[src/rtl/nmi_rr_arbiter.sv]
// Round-robin N-master to 1-slave arbiter for the native memory interface.
// Optional slave-response timeout is enabled by defining NMI_ARB_TIMEOUT_EN.
module nmi_rr_arbiter #(
  parameter int          NUM_MST     = 2,
  parameter int          ADDR_WIDTH  = 32,
  parameter int          DATA_WIDTH  = 32,
  parameter int          TIMEOUT_CYC = 1024,
  parameter logic [31:0] ERR_DATA    = 32'hDEAD_BEEF
) (
  input  logic                             clk_i,
  input  logic                             rst_i,
  input  logic [NUM_MST-1:0]               m_valid_i,
  input  logic [NUM_MST*ADDR_WIDTH-1:0]    m_addr_i,
  input  logic [NUM_MST*DATA_WIDTH-1:0]    m_wdata_i,
  input  logic [NUM_MST*DATA_WIDTH/8-1:0]  m_wstrb_i,
  output logic [DATA_WIDTH-1:0]            m_rdata_o,
  output logic [NUM_MST-1:0]               m_ready_o,
  output logic                             s_valid_o,
  output logic [ADDR_WIDTH-1:0]            s_addr_o,
  output logic [DATA_WIDTH-1:0]            s_wdata_o,
  output logic [DATA_WIDTH/8-1:0]          s_wstrb_o,
  input  logic [DATA_WIDTH-1:0]            s_rdata_i,
  input  logic                             s_ready_i,
  output logic [$clog2(NUM_MST)-1:0]       grant_o,
  output logic                             timeout_o
);

  localparam int GW = $clog2(NUM_MST);
  localparam int SW = DATA_WIDTH / 8;

  typedef enum logic {
    IDLE = 1'b0,
    BUSY = 1'b1
  } state_e;

  state_e                  state_q, state_d;
  logic [GW-1:0]           grant_q, grant_d;
  logic [GW-1:0]           last_q, last_d;
  logic [GW-1:0]           winner_s;
  logic                    sel_valid_s;
  logic                    tmo_s;
  logic                    s_valid_s;
  logic                    timeout_s;
  logic [NUM_MST-1:0]      m_ready_s;
  logic [DATA_WIDTH-1:0]   err_data_s;

  assign err_data_s  = DATA_WIDTH'(ERR_DATA);
  assign sel_valid_s = m_valid_i[grant_q];

  // Scan from the master after the last served one; lowest offset wins.
  always_comb begin
    winner_s = last_q;
    for (int i = NUM_MST; i >= 1; i--) begin
      if (m_valid_i[(int'(last_q) + i) % NUM_MST]) begin
        winner_s = GW'((int'(last_q) + i) % NUM_MST);
      end else begin
        winner_s = winner_s;
      end
    end
  end

`ifdef NMI_ARB_TIMEOUT_EN
  localparam int CW = $clog2(TIMEOUT_CYC + 1);
  logic [CW-1:0] cnt_q, cnt_d;

  always_comb begin
    cnt_d = cnt_q;
    if (state_q == IDLE) begin
      cnt_d = '0;
    end else if (!s_ready_i) begin
      cnt_d = cnt_q + CW'(1);
    end else begin
      cnt_d = cnt_q;
    end
  end

  assign tmo_s = (state_q == BUSY) && (cnt_q == CW'(TIMEOUT_CYC - 1));

  always_ff @(posedge clk_i) begin
    if (rst_i) begin
      cnt_q <= '0;
    end else begin
      cnt_q <= cnt_d;
    end
  end
`else
  logic unused_tmo_s;
  assign unused_tmo_s = ^32'(TIMEOUT_CYC);
  assign tmo_s        = 1'b0;
`endif

  // Next-state and response logic; a ready always beats a coincident timeout.
  always_comb begin
    state_d   = state_q;
    grant_d   = grant_q;
    last_d    = last_q;
    s_valid_s = 1'b0;
    m_ready_s = '0;
    m_rdata_o = s_rdata_i;
    timeout_s = 1'b0;
    case (state_q)
      IDLE: begin
        if (|m_valid_i) begin
          grant_d = winner_s;
          state_d = BUSY;
        end else begin
          state_d = IDLE;
        end
      end
      BUSY: begin
        if (!sel_valid_s) begin
          state_d = IDLE;
        end else if (s_ready_i) begin
          s_valid_s          = 1'b1;
          m_ready_s[grant_q] = 1'b1;
          last_d             = grant_q;
          state_d            = IDLE;
        end else if (tmo_s) begin
          m_ready_s[grant_q] = 1'b1;
          m_rdata_o          = err_data_s;
          timeout_s          = 1'b1;
          last_d             = grant_q;
          state_d            = IDLE;
        end else begin
          s_valid_s = 1'b1;
        end
      end
      default: begin
        state_d = IDLE;
      end
    endcase
  end

  // Reset suppresses any handshake in flight in the same cycle.
  assign s_valid_o = s_valid_s & ~rst_i;
  assign m_ready_o = m_ready_s & {NUM_MST{~rst_i}};
  assign timeout_o = timeout_s & ~rst_i;
  assign grant_o   = grant_q;

  assign s_addr_o  = m_addr_i[grant_q*ADDR_WIDTH +: ADDR_WIDTH];
  assign s_wdata_o = m_wdata_i[grant_q*DATA_WIDTH +: DATA_WIDTH];
  assign s_wstrb_o = m_wstrb_i[grant_q*SW +: SW];

  // State, grant and round-robin pointer registers.
  always_ff @(posedge clk_i) begin
    if (rst_i) begin
      state_q <= IDLE;
      grant_q <= '0;
      last_q  <= GW'(NUM_MST - 1);
    end else begin
      state_q <= state_d;
      grant_q <= grant_d;
      last_q  <= last_d;
    end
  end

endmodule

[config.mk]
export PLATFORM = asap7
export DESIGN_NAME = nmi_rr_arbiter
export DESIGN_NICKNAME = d
export VERILOG_FILES = /design/src/rtl/nmi_rr_arbiter.sv
export SDC_FILE = /design/constraint.sdc
export NUM_CORES = 1
export LEC_CHECK = 0
export BUFFER_PORTS_ARGS = -buffer_cell BUFx2_ASAP7_75t_R
export CAP_MARGIN = 20
export CORE_MARGIN = 3
export CORE_UTILIZATION = 31
export CORNER = WC
export DETAILED_ROUTE_END_ITERATION = 8
export PLACE_DENSITY_LB_ADDON = 0.08
export SETUP_SLACK_MARGIN = 2.0
export SLEW_MARGIN = 20
export SYNTH_ARGS = -nofsm -noshare
export SYNTH_HDL_FRONTEND = slang
export SYNTH_SLANG_ARGS = --single-unit
[constraint.sdc]
# times in ps, capacitances in fF
create_clock -name clk_i -period 645 [get_ports clk_i]
set_input_delay 129 -clock clk_i [delete_from_list [all_inputs] [get_ports clk_i]]
set_output_delay 129 -clock clk_i [all_outputs]
set_load 5 [all_outputs]
### Yosys cells after proc, flatten, opt, wreduce, memory -nomap -nowiden

Index checks and enable logic that the tools add are counted.

| word-level totals | value |
|---|---|
| register bits after elaboration | 3 |
| output and inout port bits | 105 |

| operators by class | value |
|---|---|
| $add $sub $neg | 2 |
| order comparisons | 4 |
| shift-type cells | 3 |
| mux-type cells | 22 |
| bitwise logic cells | 6 |
| reduce and logical (&&, ||, !) cells | 4 |

Operators with widths:

| operator | count |
|---|---|
| $shiftx 64x7->32 | 2 |
| $mux 1 | 17 |
| $shiftx 8x4->4 | 1 |
| $lt 2x3->1 const B | 2 |
| $mux 2 | 3 |
| $reduce_and 3->1 | 1 |
| $add 1x1->1 const B | 2 |
| $and 1x1->1 const A | 2 |
| $and 2x2->2 | 1 |
| $lt 1x2->1 const B | 1 |
| $not 1->1 | 2 |
| $pmux 1 s2 | 1 |
| $reduce_and 2->1 | 1 |
| $reduce_or 2->1 | 1 |
| $and 1x1->1 | 1 |
| $demux 1 s1 | 1 |
| $ge 1x1->1 const B | 1 |
| $logic_and 1x1->1 | 1 |

### Logic depth before layout (Yosys ltp)

Gate-level depths: netlist of the first run.

| logic depth | value |
|---|---|
| depth after elaboration | 8 |
| gate-level depth with buffers | 4 |

### Least setup slack after synthesis of the first run

No wires, ideal clock.

| timing path | value |
|---|---|
| path type | register to output |
| start | reg grant_q (netlist: grant_o) |
| end | out s_addr_o[16] |
| arrival time | 246.5 ps |
| required time | 516.0 ps |
| path slack | 269.5 ps |
| stages on the path, launching flop included | 5 |
| path through | DFFHQNx1 -> BUFx12f -> INVx4 -> BUFx4f -> AO21x1 |

| on the way | value |
|---|---|
| cells in the longest elaborated chain, start to end | 1 |

RTL lines:

| what | line | source |
|---|---|---|
| from (decl) | 37 | `logic [GW-1:0] grant_q, grant_d;` |
| from (signal assigned) | 152 | `grant_q <= grant_d;` |
| $shiftx 64x7->32 | 140 | `assign s_addr_o = m_addr_i[grant_q*ADDR_WIDTH +: ADDR_WIDTH];` |
| to (decl) | 19 | `output logic [ADDR_WIDTH-1:0] s_addr_o,` |

No other way between the ends.

### Final worst setup path of the first run

| timing path | value |
|---|---|
| start | reg grant_q (netlist: grant_o) |
| end | out m_ready_o[1] |

| on the way | value |
|---|---|
| cells in the longest elaborated chain, start to end | 8 |
| elaborated cells between the ends (all ways) | 11 |
| classes of those cells | 2 x order compare; 7 x mux; 1 x bitwise; 1 x reduce/logical |

RTL lines:

| what | line | source |
|---|---|---|
| $lt 1x2->1 / $ge 1x1->1 (equally long branches) | - |  |
| $logic_and 1x1->1 | - |  |
| $mux 1 | - |  |
| $demux 1 s1 | - |  |
| $mux 2 | 113 | `end else if (s_ready_i) begin` |
| $mux 2 * | 111 | `if (!sel_valid_s) begin` |
| $mux 2 * | 101 | `case (state_q)` |
| $and 2x2->2 * | 136 | `assign m_ready_o = m_ready_s & {NUM_MST{~rst_i}};` |
| to (decl) | 17 | `output logic [NUM_MST-1:0] m_ready_o,` |

Mark *: on every way between the ends. The rest lies on a longest branch, timed or not. The select of a mux whose other input is x is not followed.

==> flow_summary_export.csv, run 1 <==
group,metric,value,unit
timing,rsz0062_at_grt,"no",
drt,post_drt_wl_per_cell,3.02,µm
logic_synthesis,yosysSeqAreaShare,4.54,%
logic_synthesis,synth_top_area_share,31.8,%
place,post-dp-hpwl,1220,µm
drt,drt_iter0_markers,70,
place,dp_slack,123,ps
cts,cts_root_buf,"BUFx2",
timing,worst_slack,63.7,ps
place,io_buffers,212,
final_layout,nNetsFinal,554,
setup_path,critPathTopFamily,"buffers and inverters",
setup_path,slowest_stage,"DFFHQNx2",
floorplan,start_util,32.6,%
drt,antenna_left,0,
logic_synthesis,synthDistinctLibCells,22,
final_layout,multi_input_area,13.8,µm²
setup_path,crit_fanout,73,
cts,numCtsBuffers,3,
setup_path,crit_buf_inv,2,
logic_synthesis,post_synth.cell_area_avg,0.0918,µm²
timing,fin_skew,2.76,ps
logic_synthesis,synthTopCellsByArea,"AO21x1 32%, AND2x2 31%, BUFx2 12%, DFFHQNx1 4.5%, BUFx4f 4.2%",
setup_path,reg2reg_to,"last_q",
logic_synthesis,syn_inst,210,
global_route,grt.total_usage,7.66,%
timing,worstMarginPinSlew,204,ps
setup_path,cp_slowest_stage_delay,144,ps
logic_synthesis,ys_ff_latch,3,
pwr,p_leak,0.381,µW
timing,slew_violations,0,
drt,routed_wl,1320,µm
logic_synthesis,synth_largest_area_cell,"AO21x1",
final_layout,syn_to_final_growth,69.1,%
floorplan,die_area,193,µm²
final_layout,drive_above_1_share,77.6,%
pwr,vdd_drop_max,0.000523,V
drt,drc,0,
drt,drtPass1Iterations,2,
setup_path,r2r-start,"grant_o",
place,place_congestion,0.528,
timing,slew_headroom,36.1,%
setup_path,r2r_cells,3,
timing,min_period,581,ps
hold_path,hold_depth,2,
floorplan,rows,28,
cts,postCtsHoldBufs,0,
setup_path,critPathCaptureType,"output port",
global_route,grt_pass1_wl,1740,µm
setup_path,crit_path_cell_trace,"INVx4 -> AND5x2 -> BUFx2",
timing,setup_tns,0,ps
floorplan,io_pins,278,
final_layout,final_common_cell,"BUFx2",
floorplan,core_area,59.2,µm²
timing,hold_violations,0,
cts,insertion_delay,51,ps
logic_synthesis,netlist_area,19.3,µm²
drt,viasPerCell,5.80,
final_layout,nFillCells,371,
logic_synthesis,syn_nets,383,
final_layout,regArea,0.889,µm²
final_layout,mostFrequentLayoutCells,"218 x BUFx2, 70 x AO21x1, 68 x AND2x2, 6 x INVx1, 3 x OA21x2",
cts,h-tree-depth,1,
job,drv_cap,0,
setup_path,reg2reg_slack,251,ps
floorplan,die_height,13.9,µm
global_route,globalRouteOverflowTotal,0,
cts,ctsResizeCount,0,
hold_path,worstHoldStart,"rst_i",
logic_synthesis,yosysWarnings,1,
floorplan,die_w,13.9,µm
cts,cts_max_path_buffers,2,
cts,cts_tree,"done",
global_route,grt_pass1_vias,2538,
timing,fmax,1.72,GHz
pwr,power_per_cell_area,2420,nW/µm²
drt,vias,2530,
final_layout,antenna_cells,0,
setup_path,critical_path_class,"register to output port",
cts,clk_pin_slew_worst_paths,14,ps
hold_path,hold_class,"primary input to register",
hold_path,min_to,"state_q",
timing,setup_viol,0,
timing,fin_crit_sh,90.1,%
setup_path,startpoint_type,"register",
global_route,grt_max_degree,74,
cts,cts_setup_buffers,0,
cts,cts.sinks,3,
setup_path,required,516,ps
status,outcome,"complete, no violations",
setup_path,arrival,452,ps
==> cells in the mapped netlist, drive strengths merged <==
cell type,count
AND2,68
NAND2,1
AND4,1
INV,7
AO21,70
OA31,1
BUF,48
TIELO,1
OA211,1
OR2,1
DFFHQN,3
OA21,3
AND5,2
OR3,1
NOR3,1
OAI22,1
==> where the power goes <==
part	internal [µW]	switching, µW	leakage [µW]	total [µW]
Sequential	4.89	0.867	0.00955	5.77
Clock	4.81	2.27	0.00377	7.08
Combinational	31.4	34.2	0.367	65.9
==> metal layers <==
layer,global-route usage [%],routed length [µm]
M6,0.0313,0
M2,8.90,285
M7,0,0
M3,9.71,351
M5,11.5,349
M4,9.93,330
==> layout make-up <==
class / count / area share, %
repair buffers: 214 / 47.9
multi-input cells: 151 / 42.3
well taps: 56 / 5.01
flip-flops and latches: 3 / 2.73
inverters: 7 / 1.07
clock buffers: 4 / 0.894
tie cells: 1 / 0.134
==> stage by stage <==
step / utilization (%) / instance area, µm² / power, µW / std cells / hold slack (ps)
after detailed placement: 54.6 / 32.3 / 72.6 / 432 / 143
after CTS: 55.1 / 32.6 / 79.8 / 436 / 105
after global placement: 54.6 / 32.3 / 72.4 / 432 / 146
after global routing: 55.1 / 32.6 / 82.0 / 436 / 106
final: 55.1 / 32.6 / 78.8 / 436 / 107
after floorplan: - / 19.3 / 56.4 / 210 / 121
==> state kept, by name (all words and copies together), names as in the netlist <==
register  count
grant_o       1
last_q        1
state_q       1
==> worst max-delay path by stage <==
stage                       start      endpoint  slack, ps  cells past startpoint
after floorplan           grant_o  s_addr_o[16]        269                      4
after global placement    grant_o  m_ready_o[1]        124                      3
after CTS                 grant_o  m_ready_o[1]         66                      3
after detailed placement  grant_o  m_ready_o[1]        123                      3
after global routing      grant_o  m_ready_o[1]         43                      3
final                     grant_o  m_ready_o[1]         64                      3
==> cell families after synthesis <==
| logic type | after synthesis | synth area share, % |
|---|---|---|
| compound gates | 76 | 35.9 |
| simple gates | 75 | 35.7 |
| buf+inv | 55 | 23.7 |
| flops | 3 | 4.54 |
| other cells | 1 | 0.227 |
Power figures use the tool's default switching activity.
==> run 2: changes to the inputs <==
- clock period: 645 -> 670 ps (I/O delays scaled with it)
==> run 2 against run 1 <==
  * Utilization stayed put
  * Non-clock buffer count stayed put
  * Sequential share of layout area is the same
  * Die area stayed put
  * Global-route usage is essentially flat
  * Flip-flop and latch count is the same
  * Cell area did not move
  * First-iteration DRC count is 23% lower
  * Cell count did not move
  * Power is 3.9% lower
  * Largest cell class unchanged
==> flow_summary_export.csv, run 2 (synthesized netlist as in run 1, its figures left out) <==
group,metric,value,unit
status,outcome,"complete, no violations",
place,placed_cells,432,
setup_path,critPathCaptureType,"output port",
final_layout,syn_to_final_growth,69.1,%
setup_path,reg2reg_to,"last_q",
setup_path,r2r_cells,3,
floorplan,die_height,13.9,µm
hold_path,hold_class,"primary input to register",
global_route,grt_max_degree,74,
timing,min_period,579,ps
timing,worstMarginPinSlew,202,ps
cts,insertion_delay,49,ps
pwr,seqPwrFrac,7.2,%
drt,drc,0,
cts,cts_setup_buffers,0,
final_layout,layoutNonFillerInstCount,436,
timing,setup_tns,0,ps
final_layout,final_common_cell,"BUFx2",
job,drv_cap,0,
timing,setup_viol,0,
place,post-dp-hpwl,1210,µm
drt,drt_iter0_markers,54,
timing,fin_crit_sh,86.4,%
global_route,grt_pass1_vias,2462,
floorplan,start_util,32.6,%
drt,vias,2550,
drt,post_drt_wl_per_cell,3.02,µm
global_route,m2_usage,8.99,%
hold_path,min_to,"state_q",
global_route,grt.total_usage,7.61,%
floorplan,die_w,13.9,µm
pwr,pwr-share-clk,8.8,%
setup_path,r2r-start,"grant_o",
global_route,use_m3,9.62,%
final_layout,drive_above_1_share,77.6,%
pwr,vdd_drop_max,0.000553,V
pwr,p_leak,0.381,µW
setup_path,startpoint_type,"register",
floorplan,io_pins,278,
hold_path,hold_depth,2,
cts,cts_max_path_buffers,2,
global_route,globalRouteOverflowTotal,0,
cts,h-tree-depth,1,
floorplan,rows,28,
hold_path,worstHoldStart,"rst_i",
cts,numCtsBuffers,3,
floorplan,core_area,59.2,µm²
setup_path,arrival,445,ps
timing,worst_slack,91.3,ps
setup_path,crit_fanout,73,
cts,ctsResizeCount,0,
timing,slew_violations,0,
cts,cts_tree,"done",
pwr,power_per_cell_area,2320,nW/µm²
place,io_buffers,212,
drt,viasPerCell,5.85,
cts,clk_pin_slew_worst_paths,14,ps
drt,drtPass1Iterations,2,
drt,routed_wl,1320,µm
cts,postCtsHoldBufs,0,
timing,hold_violations,0,
setup_path,critical_path_class,"register to output port",
drt,antenna_left,0,
timing,fin_skew,2.29,ps
final_layout,nNetsFinal,554,
final_layout,finish.utilization,55.1,%
pwr,comb_power_share,83.9,%
timing,fmax,1.73,GHz
global_route,grt_pass1_wl,1720,µm
timing,rsz0062_at_grt,"no",
pwr,switching_share,47.3,%
setup_path,reg2reg_slack,284,ps
place,dp_slack,151,ps
pwr,switchingPower,35.8,µW
floorplan,die_area,193,µm²
timing,slew_headroom,36.9,%
place,place_congestion,0.536,
final_layout,antenna_cells,0,
pwr,internal-power,39.6,µW
cts,cts.sinks,3,
cts,cts_root_buf,"BUFx2",
global_route,gr-usage-m4,10.1,%
timing,holdWs,113,ps
setup_path,required,536,ps
final_layout,mostFrequentLayoutCells,"218 x BUFx2, 70 x AO21x1, 68 x AND2x2, 6 x INVx1, 3 x OA21x2",
global_route,grt-busiest-layer,"M5",
-- run 2: cell counts in the layout (fill, tap and decap cells not counted) --
No cell type changed its count.
-- run 2: power by group through the flow --
stage | sequential, µW | combinational, µW | clock, µW
floorplan | 5.08 | 49.3 | 0
global placement | 5.59 | 64.1 | 0
detailed placement | 5.60 | 64.3 | 0
CTS | 5.51 | 64.4 | 6.81
global route | 5.56 | 66.3 | 7.28
finish | 5.48 | 63.6 | 6.69
-- run 2: worst max-delay path, stage by stage (launching register included) --
cell      delay (ps)
DFFHQNx2         139
INVx4            110
AND5x2            82
BUFx2             45
-- run 2: layout make-up --
cell class,instances,area (µm²)
clock buffer,4,0.292
fill,385,26.6
inverter,7,0.350
multi-input combinational,151,13.8
sequential,3,0.889
tap,56,1.63
tie,1,0.0437
timing repair buffer,214,15.6
-- run 2: metal layers --
layer,share of wire (%),vias to the layer above,routed length (µm)
M7,0,-,0
M2,21,1063,278
M3,27,259,357
M5,26,2,339
M1,-,1001,-
M4,26,225,339
M6,0,0,0
-- run 2: worst max-delay path by stage --
stage	startpoint	end	slack, ps	depth (start not counted)
2_1_floorplan	grant_o	s_addr_o[16]	289	4
3_3_place_gp	grant_o	m_ready_o[1]	153	3
3_5_place_dp	grant_o	m_ready_o[1]	151	3
4_1_cts	grant_o	m_ready_o[1]	96	3
5_1_grt	grant_o	m_ready_o[1]	74	3
6_report	grant_o	m_ready_o[1]	91	3
-- run 2: per-stage QoR --
step	total power (µW)	area (µm²)
2_1_floorplan	54.3	19.3
3_3_place_gp	69.7	32.3
3_5_place_dp	69.9	32.3
4_1_cts	76.7	32.6
5_1_grt	79.2	32.6
6_report	75.7	32.6
==> run 3: changes to the inputs <==
- PLACE_DENSITY: not set -> 0.86
- PLACE_DENSITY_LB_ADDON: 0.08 -> not set
==> run 3 against run 2 <==
  * Count of clock-buffer cells in the layout unchanged
  * Clock power grew 2%
  * Flip-flop and latch count unchanged
==> flow_summary_export.csv, run 3 (synthesized netlist as in run 1, its figures left out) <==
group,metric,value,unit
cts,h-tree-depth,1,
timing,rsz0062_at_grt,"no",
timing,fin_skew,2.24,ps
pwr,vdd_drop_max,0.000583,V
drt,dr_wl_m4,342,µm
setup_path,crit_fanout,31,
timing,slew_headroom,37.8,%
setup_path,critical_path_class,"register to output port",
cts,cts_max_path_buffers,2,
global_route,grt_max_degree,74,
setup_path,startpoint_type,"register",
global_route,grt_pass1_wl,1650,µm
final_layout,drive_above_1_share,77.6,%
floorplan,die_area,193,µm²
setup_path,critPathCaptureType,"output port",
cts,clk_pin_slew_worst_paths,15,ps
cts,insertion_delay,50,ps
final_layout,finish.utilization,55.1,%
drt,antenna_left,0,
timing,worst_slack,143,ps
final_layout,final_common_cell,"BUFx2",
cts,postCtsHoldBufs,0,
final_layout,nFillCells,339,
drt,viasPerCell,5.90,
timing,setup_tns,0,ps
floorplan,core_area,59.2,µm²
pwr,power,75.9,µW
status,outcome,"complete, no violations",
global_route,grt.total_usage,7.17,%
setup_path,reg2reg_slack,353,ps
place,post-dp-hpwl,1120,µm
place,io_buffers,212,
final_layout,mostFrequentLayoutCells,"218 x BUFx2, 70 x AO21x1, 68 x AND2x2, 6 x INVx1, 3 x OA21x2",
cts,cts_root_buf,"BUFx2",
timing,setup_viol,0,
timing,hold_violations,0,
place,dp_slack,195,ps
timing,holdWs,113,ps
drt,drtPass1Iterations,4,
final_layout,syn_to_final_growth,69.1,%
timing,fin_crit_sh,78.7,%
floorplan,start_util,32.6,%
drt,drc,0,
floorplan,rows,28,
timing,worstMarginPinSlew,199,ps
drt,routed_wl,1210,µm
hold_path,hold_class,"primary input to register",
timing,slew_violations,0,
setup_path,required,536,ps
floorplan,die_w,13.9,µm
pwr,p_leak,0.381,µW
cts,cts.sinks,3,
timing,fmax,1.90,GHz
cts,cts_tree,"done",
global_route,globalRouteOverflowTotal,0,
cts,cts_setup_buffers,0,
job,drv_cap,0,
drt,post_drt_wl_per_cell,2.77,µm
global_route,grt_pass1_vias,2611,
drt,drt-m2-wl,269,µm
place,place_congestion,0.578,
setup_path,arrival,393,ps
final_layout,nNetsFinal,554,
timing,min_period,527,ps
floorplan,io_pins,278,
floorplan,die_height,13.9,µm
cts,ctsResizeCount,0,
drt,vias,2573,
drt,dr_wl_m3,364,µm
cts,numCtsBuffers,3,
pwr,power_per_cell_area,2330,nW/µm²
drt,drt_iter0_markers,88,
final_layout,antenna_cells,0,
[run 3: layout make-up]
class	instances	area [µm²]	area share (%)
clock buffers	4	0.292	0.894
inverters	7	0.350	1.07
multi-input cells	151	13.8	42.3
flip-flops and latches	3	0.889	2.73
well taps	56	1.63	5.01
tie cells	1	0.0437	0.134
repair buffers	214	15.6	47.9
[run 3: power by group]
part	internal [µW]	switching [µW]
combinational	30.3	33.3
sequential	4.71	0.390
clock	4.63	2.16
total	39.6	35.9
[run 3: path summary, 6_finish.rpt]
kind | from | end | cells past startpoint
worst max-delay path | grant_o | s_valid_o | 5
worst max register to register | grant_o | last_q | 3
worst min register to register | last_q | grant_o | 2
worst min-delay path | rst_i | state_q | 2
[run 3: routing by layer]
metal  GRT usage [%]  part of all wire (%)  vias to the layer above
M1                 -                     -                     1001
M2              8.85                    22                     1112
M3              9.85                    30                      289
M4              10.4                    28                      153
M5              7.70                    19                       18
M6             0.469                  0.58                        0
M7                 0                     0                        -
[run 3: worst max-delay path: stages (launching register included)]
cell and delay, ps:
DFFHQNx2 102, BUFx2 81, NAND2x1 40, OA21x2 44, NOR3x1 24, BUFx2 46
[run 3: per-stage QoR]
stage	cells	area (µm²)
global route	436	32.6
finish	436	32.6
CTS	436	32.6
global placement	432	32.3
detailed placement	432	32.3
floorplan	210	19.3
